File: config.mk
export PLATFORM = asap7
export DESIGN_NAME = multiport_writeback_regfile
export DESIGN_NICKNAME = d
export VERILOG_FILES = /design/src/rtl/wb_pkg.sv /design/src/rtl/wb_port_arbiter.sv /design/src/rtl/multiport_writeback_regfile.sv
export SDC_FILE = /design/constraint.sdc
export NUM_CORES = 1
export LEC_CHECK = 0
export BUFFER_PORTS_ARGS = -buffer_cell BUFx4_ASAP7_75t_R
export CAP_MARGIN = 0
export CORE_MARGIN = 0.5
export CORE_UTILIZATION = 30
export CORNER = BC
export CTS_CLUSTER_DIAMETER = 25
export DETAILED_ROUTE_END_ITERATION = 12
export HOLD_SLACK_MARGIN = 5.0
export PLACE_DENSITY = 0.59
export SETUP_SLACK_MARGIN = 2.0
export SLEW_MARGIN = 20
export SYNTH_ARGS = -nofsm -noshare
export SYNTH_HDL_FRONTEND = slang
export SYNTH_SLANG_ARGS = --single-unit
File: constraint.sdc
# times in ps, capacitances in fF
create_clock -name clk -period 550 [get_ports clk]
set_input_delay 110 -clock clk [delete_from_list [all_inputs] [get_ports clk]]
set_output_delay 110 -clock clk [all_outputs]
set_load 2 [all_outputs]
File: src/rtl/wb_pkg.sv
// Shared defaults and helper functions for the writeback stage and register file.
package wb_pkg;

  localparam int DATA_W_DEF   = 16;
  localparam int NUM_REGS_DEF = 8;

  // Index width for n entries, never below one bit so single-entry vectors stay legal
  function automatic int clog2(input int n);
    int w;
    w = 1;
    while ((32'sd1 << w) < n) begin
      w = w + 1;
    end
    return w;
  endfunction

  function automatic logic [31:0] popcount(input logic [31:0] v);
    logic [31:0] c;
    c = 32'd0;
    for (int i = 0; i < 32; i++) begin
      c = c + {31'd0, v[i]};
    end
    return c;
  endfunction

endpackage

File: src/rtl/wb_port_arbiter.sv
// Finds the youngest valid writeback channel targeting one register index.
module wb_port_arbiter
  import wb_pkg::*;
#(
  parameter int NUM_WB = 2,
  parameter int RIDX_W = 3,
  parameter int WIDX_W = clog2(NUM_WB)
) (
  input  logic [NUM_WB-1:0]        wb_valid,
  input  logic [NUM_WB*RIDX_W-1:0] wb_rd,
  input  logic [RIDX_W-1:0]        target,
  output logic                     hit,
  output logic [WIDX_W-1:0]        win_idx
);

  logic [NUM_WB-1:0] match_s;

  // Ascending scan so the highest-index (youngest) match is the one left standing
  always_comb begin
    hit     = 1'b0;
    win_idx = {WIDX_W{1'b0}};
    match_s = {NUM_WB{1'b0}};
    for (int k = 0; k < NUM_WB; k++) begin
      match_s[k] = wb_valid[k] && (wb_rd[k*RIDX_W +: RIDX_W] == target);
      hit        = hit | match_s[k];
      win_idx    = match_s[k] ? WIDX_W'(k) : win_idx;
    end
  end

endmodule

File: src/rtl/multiport_writeback_regfile.sv
// Multi-channel writeback stage with architectural register file, read bypass,
// busy scoreboard, conflict flag and retired-write counter.
module multiport_writeback_regfile
  import wb_pkg::*;
#(
  parameter int DATA_W   = DATA_W_DEF,
  parameter int NUM_REGS = NUM_REGS_DEF,
  parameter int NUM_WB   = 2,
  parameter int NUM_RD   = 4,
  parameter int BYPASS   = 1,
  parameter int R0_ZERO  = 0,
  parameter int CNT_W    = 16,
  parameter int RIDX_W   = clog2(NUM_REGS)
) (
  input  logic                       clk,
  input  logic                       rst_n,
  input  logic [NUM_WB-1:0]          wb_valid,
  input  logic [NUM_WB-1:0]          wb_is_ld,
  input  logic [NUM_WB*RIDX_W-1:0]   wb_rd,
  input  logic [NUM_WB*DATA_W-1:0]   wb_ld_data,
  input  logic [NUM_WB*DATA_W-1:0]   wb_alu_data,
  input  logic                       iss_valid,
  input  logic [RIDX_W-1:0]          iss_rd,
  input  logic [NUM_RD*RIDX_W-1:0]   rd_addr,
  output logic [NUM_RD*DATA_W-1:0]   rd_data,
  output logic [NUM_RD-1:0]          rd_busy,
  output logic [NUM_REGS-1:0]        busy_vec,
  output logic                       wb_conflict,
  output logic [CNT_W-1:0]           wb_count
);

  localparam int WIDX_W = clog2(NUM_WB);

  logic [DATA_W-1:0] wb_data_s  [NUM_WB];
  logic [NUM_REGS-1:0] reg_hit_s;
  logic [WIDX_W-1:0] reg_win_s  [NUM_REGS];
  logic [NUM_REGS-1:0] we_s;
  logic [NUM_REGS-1:0] claim_s;
  logic [NUM_RD-1:0]   rd_hit_s;
  logic [WIDX_W-1:0] rd_win_s   [NUM_RD];
  logic [RIDX_W-1:0] rd_addr_s  [NUM_RD];
  logic                conflict_s;

  logic [DATA_W-1:0] regs_r     [NUM_REGS];
  logic [NUM_REGS-1:0] busy_r;
  logic                conflict_r;
  logic [CNT_W-1:0]    count_r;

  // Per-channel result select between load and ALU data
  always_comb begin
    for (int k = 0; k < NUM_WB; k++) begin
      wb_data_s[k] = wb_is_ld[k] ? wb_ld_data[k*DATA_W +: DATA_W]
                                 : wb_alu_data[k*DATA_W +: DATA_W];
    end
  end

  for (genvar r = 0; r < NUM_REGS; r++) begin : g_reg_arb
    wb_port_arbiter #(
      .NUM_WB (NUM_WB),
      .RIDX_W (RIDX_W),
      .WIDX_W (WIDX_W)
    ) u_arb (
      .wb_valid (wb_valid),
      .wb_rd    (wb_rd),
      .target   (RIDX_W'(r)),
      .hit      (reg_hit_s[r]),
      .win_idx  (reg_win_s[r])
    );
  end

  for (genvar p = 0; p < NUM_RD; p++) begin : g_rd_arb
    wb_port_arbiter #(
      .NUM_WB (NUM_WB),
      .RIDX_W (RIDX_W),
      .WIDX_W (WIDX_W)
    ) u_arb (
      .wb_valid (wb_valid),
      .wb_rd    (wb_rd),
      .target   (rd_addr[p*RIDX_W +: RIDX_W]),
      .hit      (rd_hit_s[p]),
      .win_idx  (rd_win_s[p])
    );
  end

  // Write enables and scoreboard claims, masking r0 when it is hardwired
  always_comb begin
    for (int r = 0; r < NUM_REGS; r++) begin
      we_s[r]    = reg_hit_s[r] && !((R0_ZERO != 0) && (r == 0));
      claim_s[r] = iss_valid && (iss_rd == RIDX_W'(r)) && !((R0_ZERO != 0) && (r == 0));
    end
  end

  // Combinational read ports with optional same-cycle bypass
  always_comb begin
    rd_data = {(NUM_RD*DATA_W){1'b0}};
    rd_busy = {NUM_RD{1'b0}};
    for (int p = 0; p < NUM_RD; p++) begin
      rd_addr_s[p] = rd_addr[p*RIDX_W +: RIDX_W];
      if ((R0_ZERO != 0) && (rd_addr_s[p] == {RIDX_W{1'b0}})) begin
        rd_data[p*DATA_W +: DATA_W] = {DATA_W{1'b0}};
        rd_busy[p]                  = 1'b0;
      end else if ((BYPASS != 0) && rd_hit_s[p]) begin
        rd_data[p*DATA_W +: DATA_W] = wb_data_s[rd_win_s[p]];
        // A pending writeback releases the register unless issue re-claims it now
        rd_busy[p] = (iss_valid && (iss_rd == rd_addr_s[p])) ? busy_r[rd_addr_s[p]] : 1'b0;
      end else begin
        rd_data[p*DATA_W +: DATA_W] = regs_r[rd_addr_s[p]];
        rd_busy[p]                  = busy_r[rd_addr_s[p]];
      end
    end
  end

  // Any pair of valid channels sharing a destination is a conflict
  always_comb begin
    conflict_s = 1'b0;
    for (int j = 1; j < NUM_WB; j++) begin
      for (int k = 0; k < j; k++) begin
        conflict_s = conflict_s | (wb_valid[j] && wb_valid[k] &&
                     (wb_rd[j*RIDX_W +: RIDX_W] == wb_rd[k*RIDX_W +: RIDX_W]));
      end
    end
  end

  // Architectural state, scoreboard, conflict flag and retired-write counter
  always_ff @(posedge clk or negedge rst_n) begin
    if (!rst_n) begin
      for (int r = 0; r < NUM_REGS; r++) begin
        regs_r[r] <= {DATA_W{1'b0}};
      end
      busy_r     <= {NUM_REGS{1'b0}};
      conflict_r <= 1'b0;
      count_r    <= {CNT_W{1'b0}};
    end else begin
      for (int r = 0; r < NUM_REGS; r++) begin
        if (we_s[r]) begin
          regs_r[r] <= wb_data_s[reg_win_s[r]];
        end
      end
      busy_r     <= (busy_r & ~reg_hit_s) | claim_s;
      conflict_r <= conflict_s;
      count_r    <= count_r + CNT_W'(popcount(32'(wb_valid)));
    end
  end

  assign busy_vec    = busy_r;
  assign wb_conflict = conflict_r;
  assign wb_count    = count_r;

endmodule

==> key figures, run 1 <==
STA
  • Clock skew: just over 5 ps
  • Hold slack: 42.4 ps
  • Fin. Hold Viols: 0
  • Slew Limit Headroom: a little over a fifth
  • Tcrit/Tclk final: about nine tenths
  • Setup TNS: 0 ps
  • Max Fclk: 2060 MHz
  • Max-slew violations: 0
  • Slew @ Worst Pin: between 200 and 300 ps
  • RSZ-0062 raised after global routing: false
  • Min Tclk post-route: approximately 480 ps
  • Final setup fails: 0
  • Fin worst setup slack: roughly 65 ps

Hold path
  • Hold Path Class: reg -> reg
  • Hold Crit Depth: 2
  • Hold endpoint: wb_count[15]$_DFF_PN0_
  • Worst hold path startpoint: wb_count[15]$_DFF_PN0_

Clocking
  • Clock Pin Slew Worst Setup and Hold Paths: 11 ps
  • H-Tree Depth: 4
  • Post-cts hold buffer count: 0
  • Post_cts resized: 0
  • Number of CTS-inserted buffers: 17
  • CTS root buf: BUFx8
  • Clk Latency, worst-skew pair: 63 ps
  • Clock sink count: 153
  • Post-CTS setup repair buffer count: 0
  • CTS max path bufs: 2
  • CTS tree: built

Worst setup path
  • Worst path top cell family by delay: buffers and inverters
  • Worst-path cell chain: BUFx4 > XNOR2x2 > AND4x1 > BUFx6f > NOR2x1 > OA211x2 > AO21x1 > BUFx4
  • Data arrival, critical path: 375 ps
  • Worst path buffer plus inverter count: 3
  • Crit-path max FO: 35
  • Crit Path Class: in -> out
  • CP peak stage delay: about 47 ps
  • Cell mode on critical path: BUFx4
  • R2R Path End: wb_count[14]$_DFF_PN0_
  • Crit path capture type: primary output
  • Worst Reg-to-Reg Cells: 7
  • R2r startpoint: wb_count[0]$_DFF_PN0_
  • WP data required: ~440 ps
  • Crit start category: primary input
  • R2r setup slk: 270 ps
  • CP max stage cell: OA211x2

Die
  • IO Pins: roughly 190
  • CORE AREA: 778 um2
  • Initial core utilization: 30.3%
  • Std-Cell Rows: approximately 100
  • Die width: just under 30 um
  • Die area: 844 um2
  • Die H: about 29 um

Global routing
  • Global Route Usage Sum: around 12%
  • Largest net degree at the start of global routing: 89
  • Number of global-route vias before repair: around 18000
  • Grt ovf: 0
  • First-pass GRT wire length: around 12000 um

Route
  • Starting DRT DRC Count: 644
  • DRC Markers: 0
  • Routed Antenna Nets: 0
  • Via density: 8.78
  • Routed WL: 8810 um
  • DR vias: 21700
  • Post-DR wirelength/cell: 3.56 um
  • Pre-Repair DR Iteration Count: 4

Yosys
  • Yosys warnings: 1
  • Count leader, synth: NAND2x1
  • Top cells by area, synth: DFFASRHQNx1 25%, OA211x2 19%, NAND2x1 16%, AO21x1 9.7%, BUFx2 8.2%
  • Ys flop type: DFFASRHQNx1
  • Cells after synthesis: roughly 2100
  • Syn Area/Cell: between 0.1 and 0.15 um2
  • Commonest cells in the netlist: 439 x NAND2x1, 383 x OA211x2, 266 x BUFx2, 261 x AO21x1, 153 x DFFASRHQNx1
  • Yosys cell types: 29
  • Cell taking the most area after synthesis: DFFASRHQNx1
  • Post-Syn Area: between 200 and 250 um2
  • Post-synth ARST share: between 90% and 100%
  • Share of the yosys chip area belonging to registers: 24.6%
  • Synth Register Bits: approximately 150
  • Share of the synthesized area in the top cell type: 24.6%

Cells and area
  • Ant diodes: 0
  • Fin nets: between 2000 and 2500
  • Final Non-Filler Cells: 2476
  • Area Growth Syn to Fin: 11.0%
  • Fin util: about a third
  • Final Cell Area: 262 um2
  • Share of cells above drive strength 1: ~40%

Pwr
  • Sw Share: about 38%
  • Psw: 0.857 mW
  • Pint: approximately 1.4 mW
  • Logic gate share of total power: between 40% and 50%
  • Pwr dens: ~8700 nW/um2
  • Final Power: ~2.3 mW
  • Maximum vdd drop: about 3.1 mV
  • Leakage: approximately 150 nW
  • Clock share of power: between 20% and 30%
  • Sequential Power Share: 29.1%

Outcome
  • Run status: finished clean

Placement
  • Placed cell area: approximately 250 um2
  • HPWL after DPL: just over 6000 um
  • Pre-CTS setup slack: between 70 and 80 ps
  • Port bufs: around 180
  • Dpl cells: approximately 2400
  • Routability cong.: ~0.63

Run
  • Number of max-cap violations: 0
==> cell type report <==
cell class / instances / area [um2]
well taps: 258 / 7.52
inverters: 113 / 4.94
clock buffers: 17 / 5.31
tie cells: 153 / 6.69
fillers: 3636 / 516
multi-input cells: 1545 / 154
flip-flops and latches: 153 / 58.0
clock inverters: 15 / 2.64
repair buffers: 222 / 23.2
==> flip-flops by register name, summed over array words and instances, names as in the netlist <==
name,count
regs_r,128
wb_count,16
busy_vec,8
wb_conflict,1
==> tightest hold or removal path: cells and delay by family (launching register included) <==
| kind | cells | cell delay (ps) |
|---|---|---|
| xor+xnor | 1 | 7 |
| buf+inv | 1 | 10 |
| flops | 1 | 38 |
==> power by group through the flow <==
stage	combinational, mW	clock, mW	sequential (mW)
finish	1.08	0.537	0.664
global route	1.11	0.554	0.669
CTS	1.07	0.533	0.661
detailed placement	1.06	0	0.668
global placement	1.06	0	0.667
floorplan	0.941	0	0.571
==> how the worst max path moves through the flow <==
stage          startpoint          end  slack [ps]  cells after the start
5_1_grt        rd_addr[4]  rd_data[30]          61                      7
4_1_cts        rd_addr[4]  rd_data[30]          71                      7
3_5_place_dp   rd_addr[4]  rd_data[30]          72                      7
2_1_floorplan    wb_rd[4]  rd_data[30]         166                      8
3_3_place_gp   rd_addr[4]  rd_data[30]          75                      7
6_report       rd_addr[6]  rd_data[40]          65                      8
==> cell usage in the layout (no fill, tap or decap), types with 30 or more instances in the layout <==
| cell type | instances |
|---|---|
| INVx1 | 113 |
| OR3x1 | 101 |
| AND2x2 | 49 |
| AND3x1 | 30 |
| BUFx4 | 184 |
| OA21x2 | 103 |
| OA211x2 | 383 |
| AO21x1 | 261 |
| TIEHIx1 | 153 |
| DFFASRHQNx1 | 153 |
| NOR2x1 | 33 |
| XNOR2x2 | 48 |
| NAND2x1 | 439 |
==> kinds of logic after synthesis <==
logic type | synth area share, %
compound gates | 35.1
fa+ha+maj | 0.0865
other cells | 0.0185
simple gates | 26.5
xor+xnor | 3.40
flops | 24.6
buf+inv | 10.3
==> layer usage <==
layer | up-vias | wire, um | track usage (%)
M1 | 7361 | - | -
M2 | 12000 | 2960 | 27.3
M4 | 266 | 1240 | 4.35
M5 | 4 | 362 | 3.78
M7 | - | 0 | 0
M3 | 2073 | 4250 | 24.8
M6 | 0 | 4 | 0
(Power assumes the default switching activity.)
==> run 2, diff against run 1 <==
--- a/config.mk
+++ b/config.mk
@@ -5,15 +5,16 @@
 export SDC_FILE = /design/constraint.sdc
 export NUM_CORES = 1
 export LEC_CHECK = 0
+export ABC_AREA = 1
 export BUFFER_PORTS_ARGS = -buffer_cell BUFx4_ASAP7_75t_R
 export CAP_MARGIN = 0
 export CORE_MARGIN = 0.5
-export CORE_UTILIZATION = 30
+export CORE_UTILIZATION = 59
 export CORNER = BC
 export CTS_CLUSTER_DIAMETER = 25
 export DETAILED_ROUTE_END_ITERATION = 12
 export HOLD_SLACK_MARGIN = 5.0
-export PLACE_DENSITY = 0.59
+export PLACE_DENSITY = 0.92
 export SETUP_SLACK_MARGIN = 2.0
 export SLEW_MARGIN = 20
 export SYNTH_ARGS = -nofsm -noshare
==> run 2 against run 1 <==
Effect of this change: clock skew down 0.45 ps; non-clock buffer count up 15; via count up 14%; first-iteration DRC count down 10%; sequential share of layout area down 3.7 points; flip-flop and latch count unchanged; design area up 20%; hold slack worse by 4.3 ps; largest power group unchanged; utilization up 30 points; clock power down 4.3%; cell count up 18%; combinational power about the same.
==> key figures, run 2 <==
Yosys
  • Share of the yosys chip area belonging to registers: 19.8% (was 24.6%)
  • Top cells by area, synth: OAI21x1 24%, DFFASRHQNx1 20%, NOR2x1 19%, NAND2x1 9.5%, BUFx2 4.2% (was DFFASRHQNx1 25%, OA211x2 19%, NAND2x1 16%, AO21x1 9.7%, BUFx2 8.2%)
  • Yosys warnings: 1 (unchanged)
  • Commonest cells in the netlist: 624 x NOR2x1, 602 x OAI21x1, 317 x NAND2x1, 206 x INVx1, 167 x BUFx2 (was 439 x NAND2x1, 383 x OA211x2, 266 x BUFx2, 261 x AO21x1, 153 x DFFASRHQNx1)
  • Yosys cell types: 37 (was 29)
  • Post-synth ARST share: 100% (unchanged)
  • Ys flop type: DFFASRHQNx1 (unchanged)
  • Post-Syn Area: 293 um2 (was 236 um2)
  • Count leader, synth: NOR2x1 (was NAND2x1)
  • Cell taking the most area after synthesis: OAI21x1 (was DFFASRHQNx1)
  • Share of the synthesized area in the top cell type: 24.0% (was 24.6%)
  • Syn Area/Cell: 0.114 um2 (about the same)
  • Synth Register Bits: 153 (unchanged)
  • Cells after synthesis: 2572 (was 2078)

Route
  • Post-DR wirelength/cell: 3.08 um (was 3.56 um)
  • Pre-Repair DR Iteration Count: 4 (unchanged)
  • DRC Markers: 0 (unchanged)
  • Routed Antenna Nets: 0 (unchanged)
  • DR vias: 24900 (was 21700)
  • Routed WL: 8970 um (was 8810 um)
  • Via density: 8.54 (was 8.78)
  • Starting DRT DRC Count: 578 (was 644)

Clocking
  • Post_cts resized: 0 (unchanged)
  • CTS root buf: BUFx8 (unchanged)
  • Clk Latency, worst-skew pair: 65 ps (was 63 ps)
  • H-Tree Depth: 4 (unchanged)
  • Post-cts hold buffer count: 0 (unchanged)
  • CTS tree: built (unchanged)
  • Post-CTS setup repair buffer count: 0 (unchanged)
  • CTS max path bufs: 2 (unchanged)
  • Clock sink count: 153 (unchanged)
  • Clock Pin Slew Worst Setup and Hold Paths: 10 ps (was 11 ps)
  • Number of CTS-inserted buffers: 17 (unchanged)

Pwr
  • Pwr dens: 7250 nW/um2 (was 8700 nW/um2)
  • Leakage: 167 nW (was 153 nW)
  • Maximum vdd drop: 2.88 mV (was 3.15 mV)
  • Final Power: 2.29 mW (was 2.28 mW)

Cells and area
  • Ant diodes: 0 (unchanged)
  • Fin util: 64.0% (was 33.7%)
  • Share of cells above drive strength 1: 15.2% (was 39.1%)
  • Fin nets: 2832 (was 2298)
  • FILL cells: 2229 (was 3636)
  • Max FFs per register: 128 (unchanged)
  • Reg with most FFs: regs_r (unchanged)
  • Area Growth Syn to Fin: 7.58% (was 11.0%)
  • Most frequent cells in the layout: 624 x NOR2x1, 602 x OAI21x1, 317 x NAND2x1 (was 439 x NAND2x1, 383 x OA211x2, 261 x AO21x1)
  • Most common cell after layout, fill and taps aside: NOR2x1 (was NAND2x1)
  • Area of the multi-input gates: 205 um2 (was 154 um2)
  • Final Cell Area: 315 um2 (was 262 um2)
  • Sequential Area: 58.0 um2 (unchanged)

STA
  • Final setup fails: 0 (unchanged)
  • Tcrit/Tclk final: 88.8% (was 88.1%)
  • Hold slack: 38.1 ps (was 42.4 ps)
  • Max-slew violations: 0 (unchanged)
  • Fin. Hold Viols: 0 (unchanged)
  • Clock skew: 4.73 ps (was 5.18 ps)
  • RSZ-0062 raised after global routing: false (unchanged)
  • Slew @ Worst Pin: 251 ps (was 253 ps)
  • Max Fclk: 2050 MHz (was 2060 MHz)
  • Slew Limit Headroom: 21.5% (was 21.1%)
  • Min Tclk post-route: 489 ps (was 485 ps)
  • Setup TNS: 0 ps (unchanged)

Die
  • Die width: 23.3 um (was 29.1 um)
  • Die H: 23.3 um (was 29.1 um)
  • CORE AREA: 493 um2 (was 778 um2)
  • IO Pins: 185 (unchanged)
  • Initial core utilization: 59.5% (was 30.3%)
  • Die area: 542 um2 (was 844 um2)
  • Std-Cell Rows: 82 (was 103)

Placement
  • Port bufs: 184 (unchanged)
  • HPWL after DPL: 6210 um (was 6060 um)
  • Routability cong.: 0.637 (was 0.630)
  • Placed cell area: 309 um2 (was 253 um2)

Hold path
  • Hold Path Class: reg -> reg (unchanged)

Worst setup path
  • Crit start category: primary input (unchanged)
  • Crit Path Class: in -> out (unchanged)
  • Data arrival, critical path: 379 ps (was 375 ps)
  • Crit path capture type: primary output (unchanged)
  • Crit-path max FO: 36 (was 35)
  • R2r setup slk: 334 ps (was 270 ps)
  • WP data required: 440 ps (about the same)

Outcome
  • Run status: finished clean (unchanged)

Global routing
  • Largest net degree at the start of global routing: 84 (was 89)
  • First-pass GRT wire length: 13000 um (was 12100 um)
  • Global Route Usage Sum: 20.1% (was 12.4%)
  • Number of global-route vias before repair: 22700 (was 18400)
  • Grt ovf: 0 (unchanged)

Run
  • Number of max-cap violations: 0 (unchanged)
==> run 2: worst paths after layout <==
| check | start | endpoint | depth (start not counted) |
|---|---|---|---|
| worst max-delay path | rd_addr[9] | rd_data[56] | 9 |
| worst min-delay path | busy_vec[7]$_DFF_PN0_ | busy_vec[7]$_DFF_PN0_ | 1 |
| worst max register to register | wb_count[0]$_DFF_PN0_ | wb_count[11]$_DFF_PN0_ | 6 |
| worst min register to register | busy_vec[7]$_DFF_PN0_ | busy_vec[7]$_DFF_PN0_ | 1 |
| max in group asynchronous | rst_n | regs_r[40]$_DFFE_PN0P_ | 2 |
| min in group asynchronous | rst_n | regs_r[65]$_DFFE_PN0P_ | 1 |
==> run 2: area by class of cell <==
type                    count  area share [%]
clock buffers              20            1.78
clock inverters            10           0.277
inverters                 219            3.13
multi-input cells        1958            65.0
flip-flops and latches    153            18.4
well taps                 164            1.52
tie cells                 153            2.12
repair buffers            237            7.74
==> run 2: report_power, final <==
| group | internal (mW) | switching [mW] |
|---|---|---|
| logic | 0.442 | 0.672 |
| registers | 0.491 | 0.169 |
| clock network | 0.302 | 0.212 |
==> run 2: cell families after synthesis <==
kind of cell | after synthesis | synth area share, %
AOI/OAI and AO/OA | 848 | 34.2
xor gates and xnor gates | 46 | 2.53
adders and majority gates | 1 | 0.0696
buffers and inverters | 460 | 10.2
DFF | 153 | 19.8
other | 1 | 0.0149
and+or+nand+nor | 1063 | 33.2
==> run 2: critical path, stage by stage <==
cell	delay [ps]
BUFx4	37
INVx2	54
BUFx6f	33
NOR2x1	19
OAI21x1	14
OAI22x1	14
NAND2x1	14
OAI21x1	12
BUFx4	24
==> run 2: routing by layer <==
metal  up-vias  track usage, %  wire, um
M7           -               0         0
M6           0           0.107        17
M5          12            7.19       536
M4         529            8.09      1900
M3        3063            41.9      4420
M2       12800            41.0      2100
M1        8455               -         -
==> run 2: through the flow <==
stage                     instances  setup slack [ps]
after floorplan                2724               175
after global placement         2883              69.2
after detailed placement       2883              66.5
after CTS                      2913              66.7
after global routing           2914              56.1
final                          2914              61.5
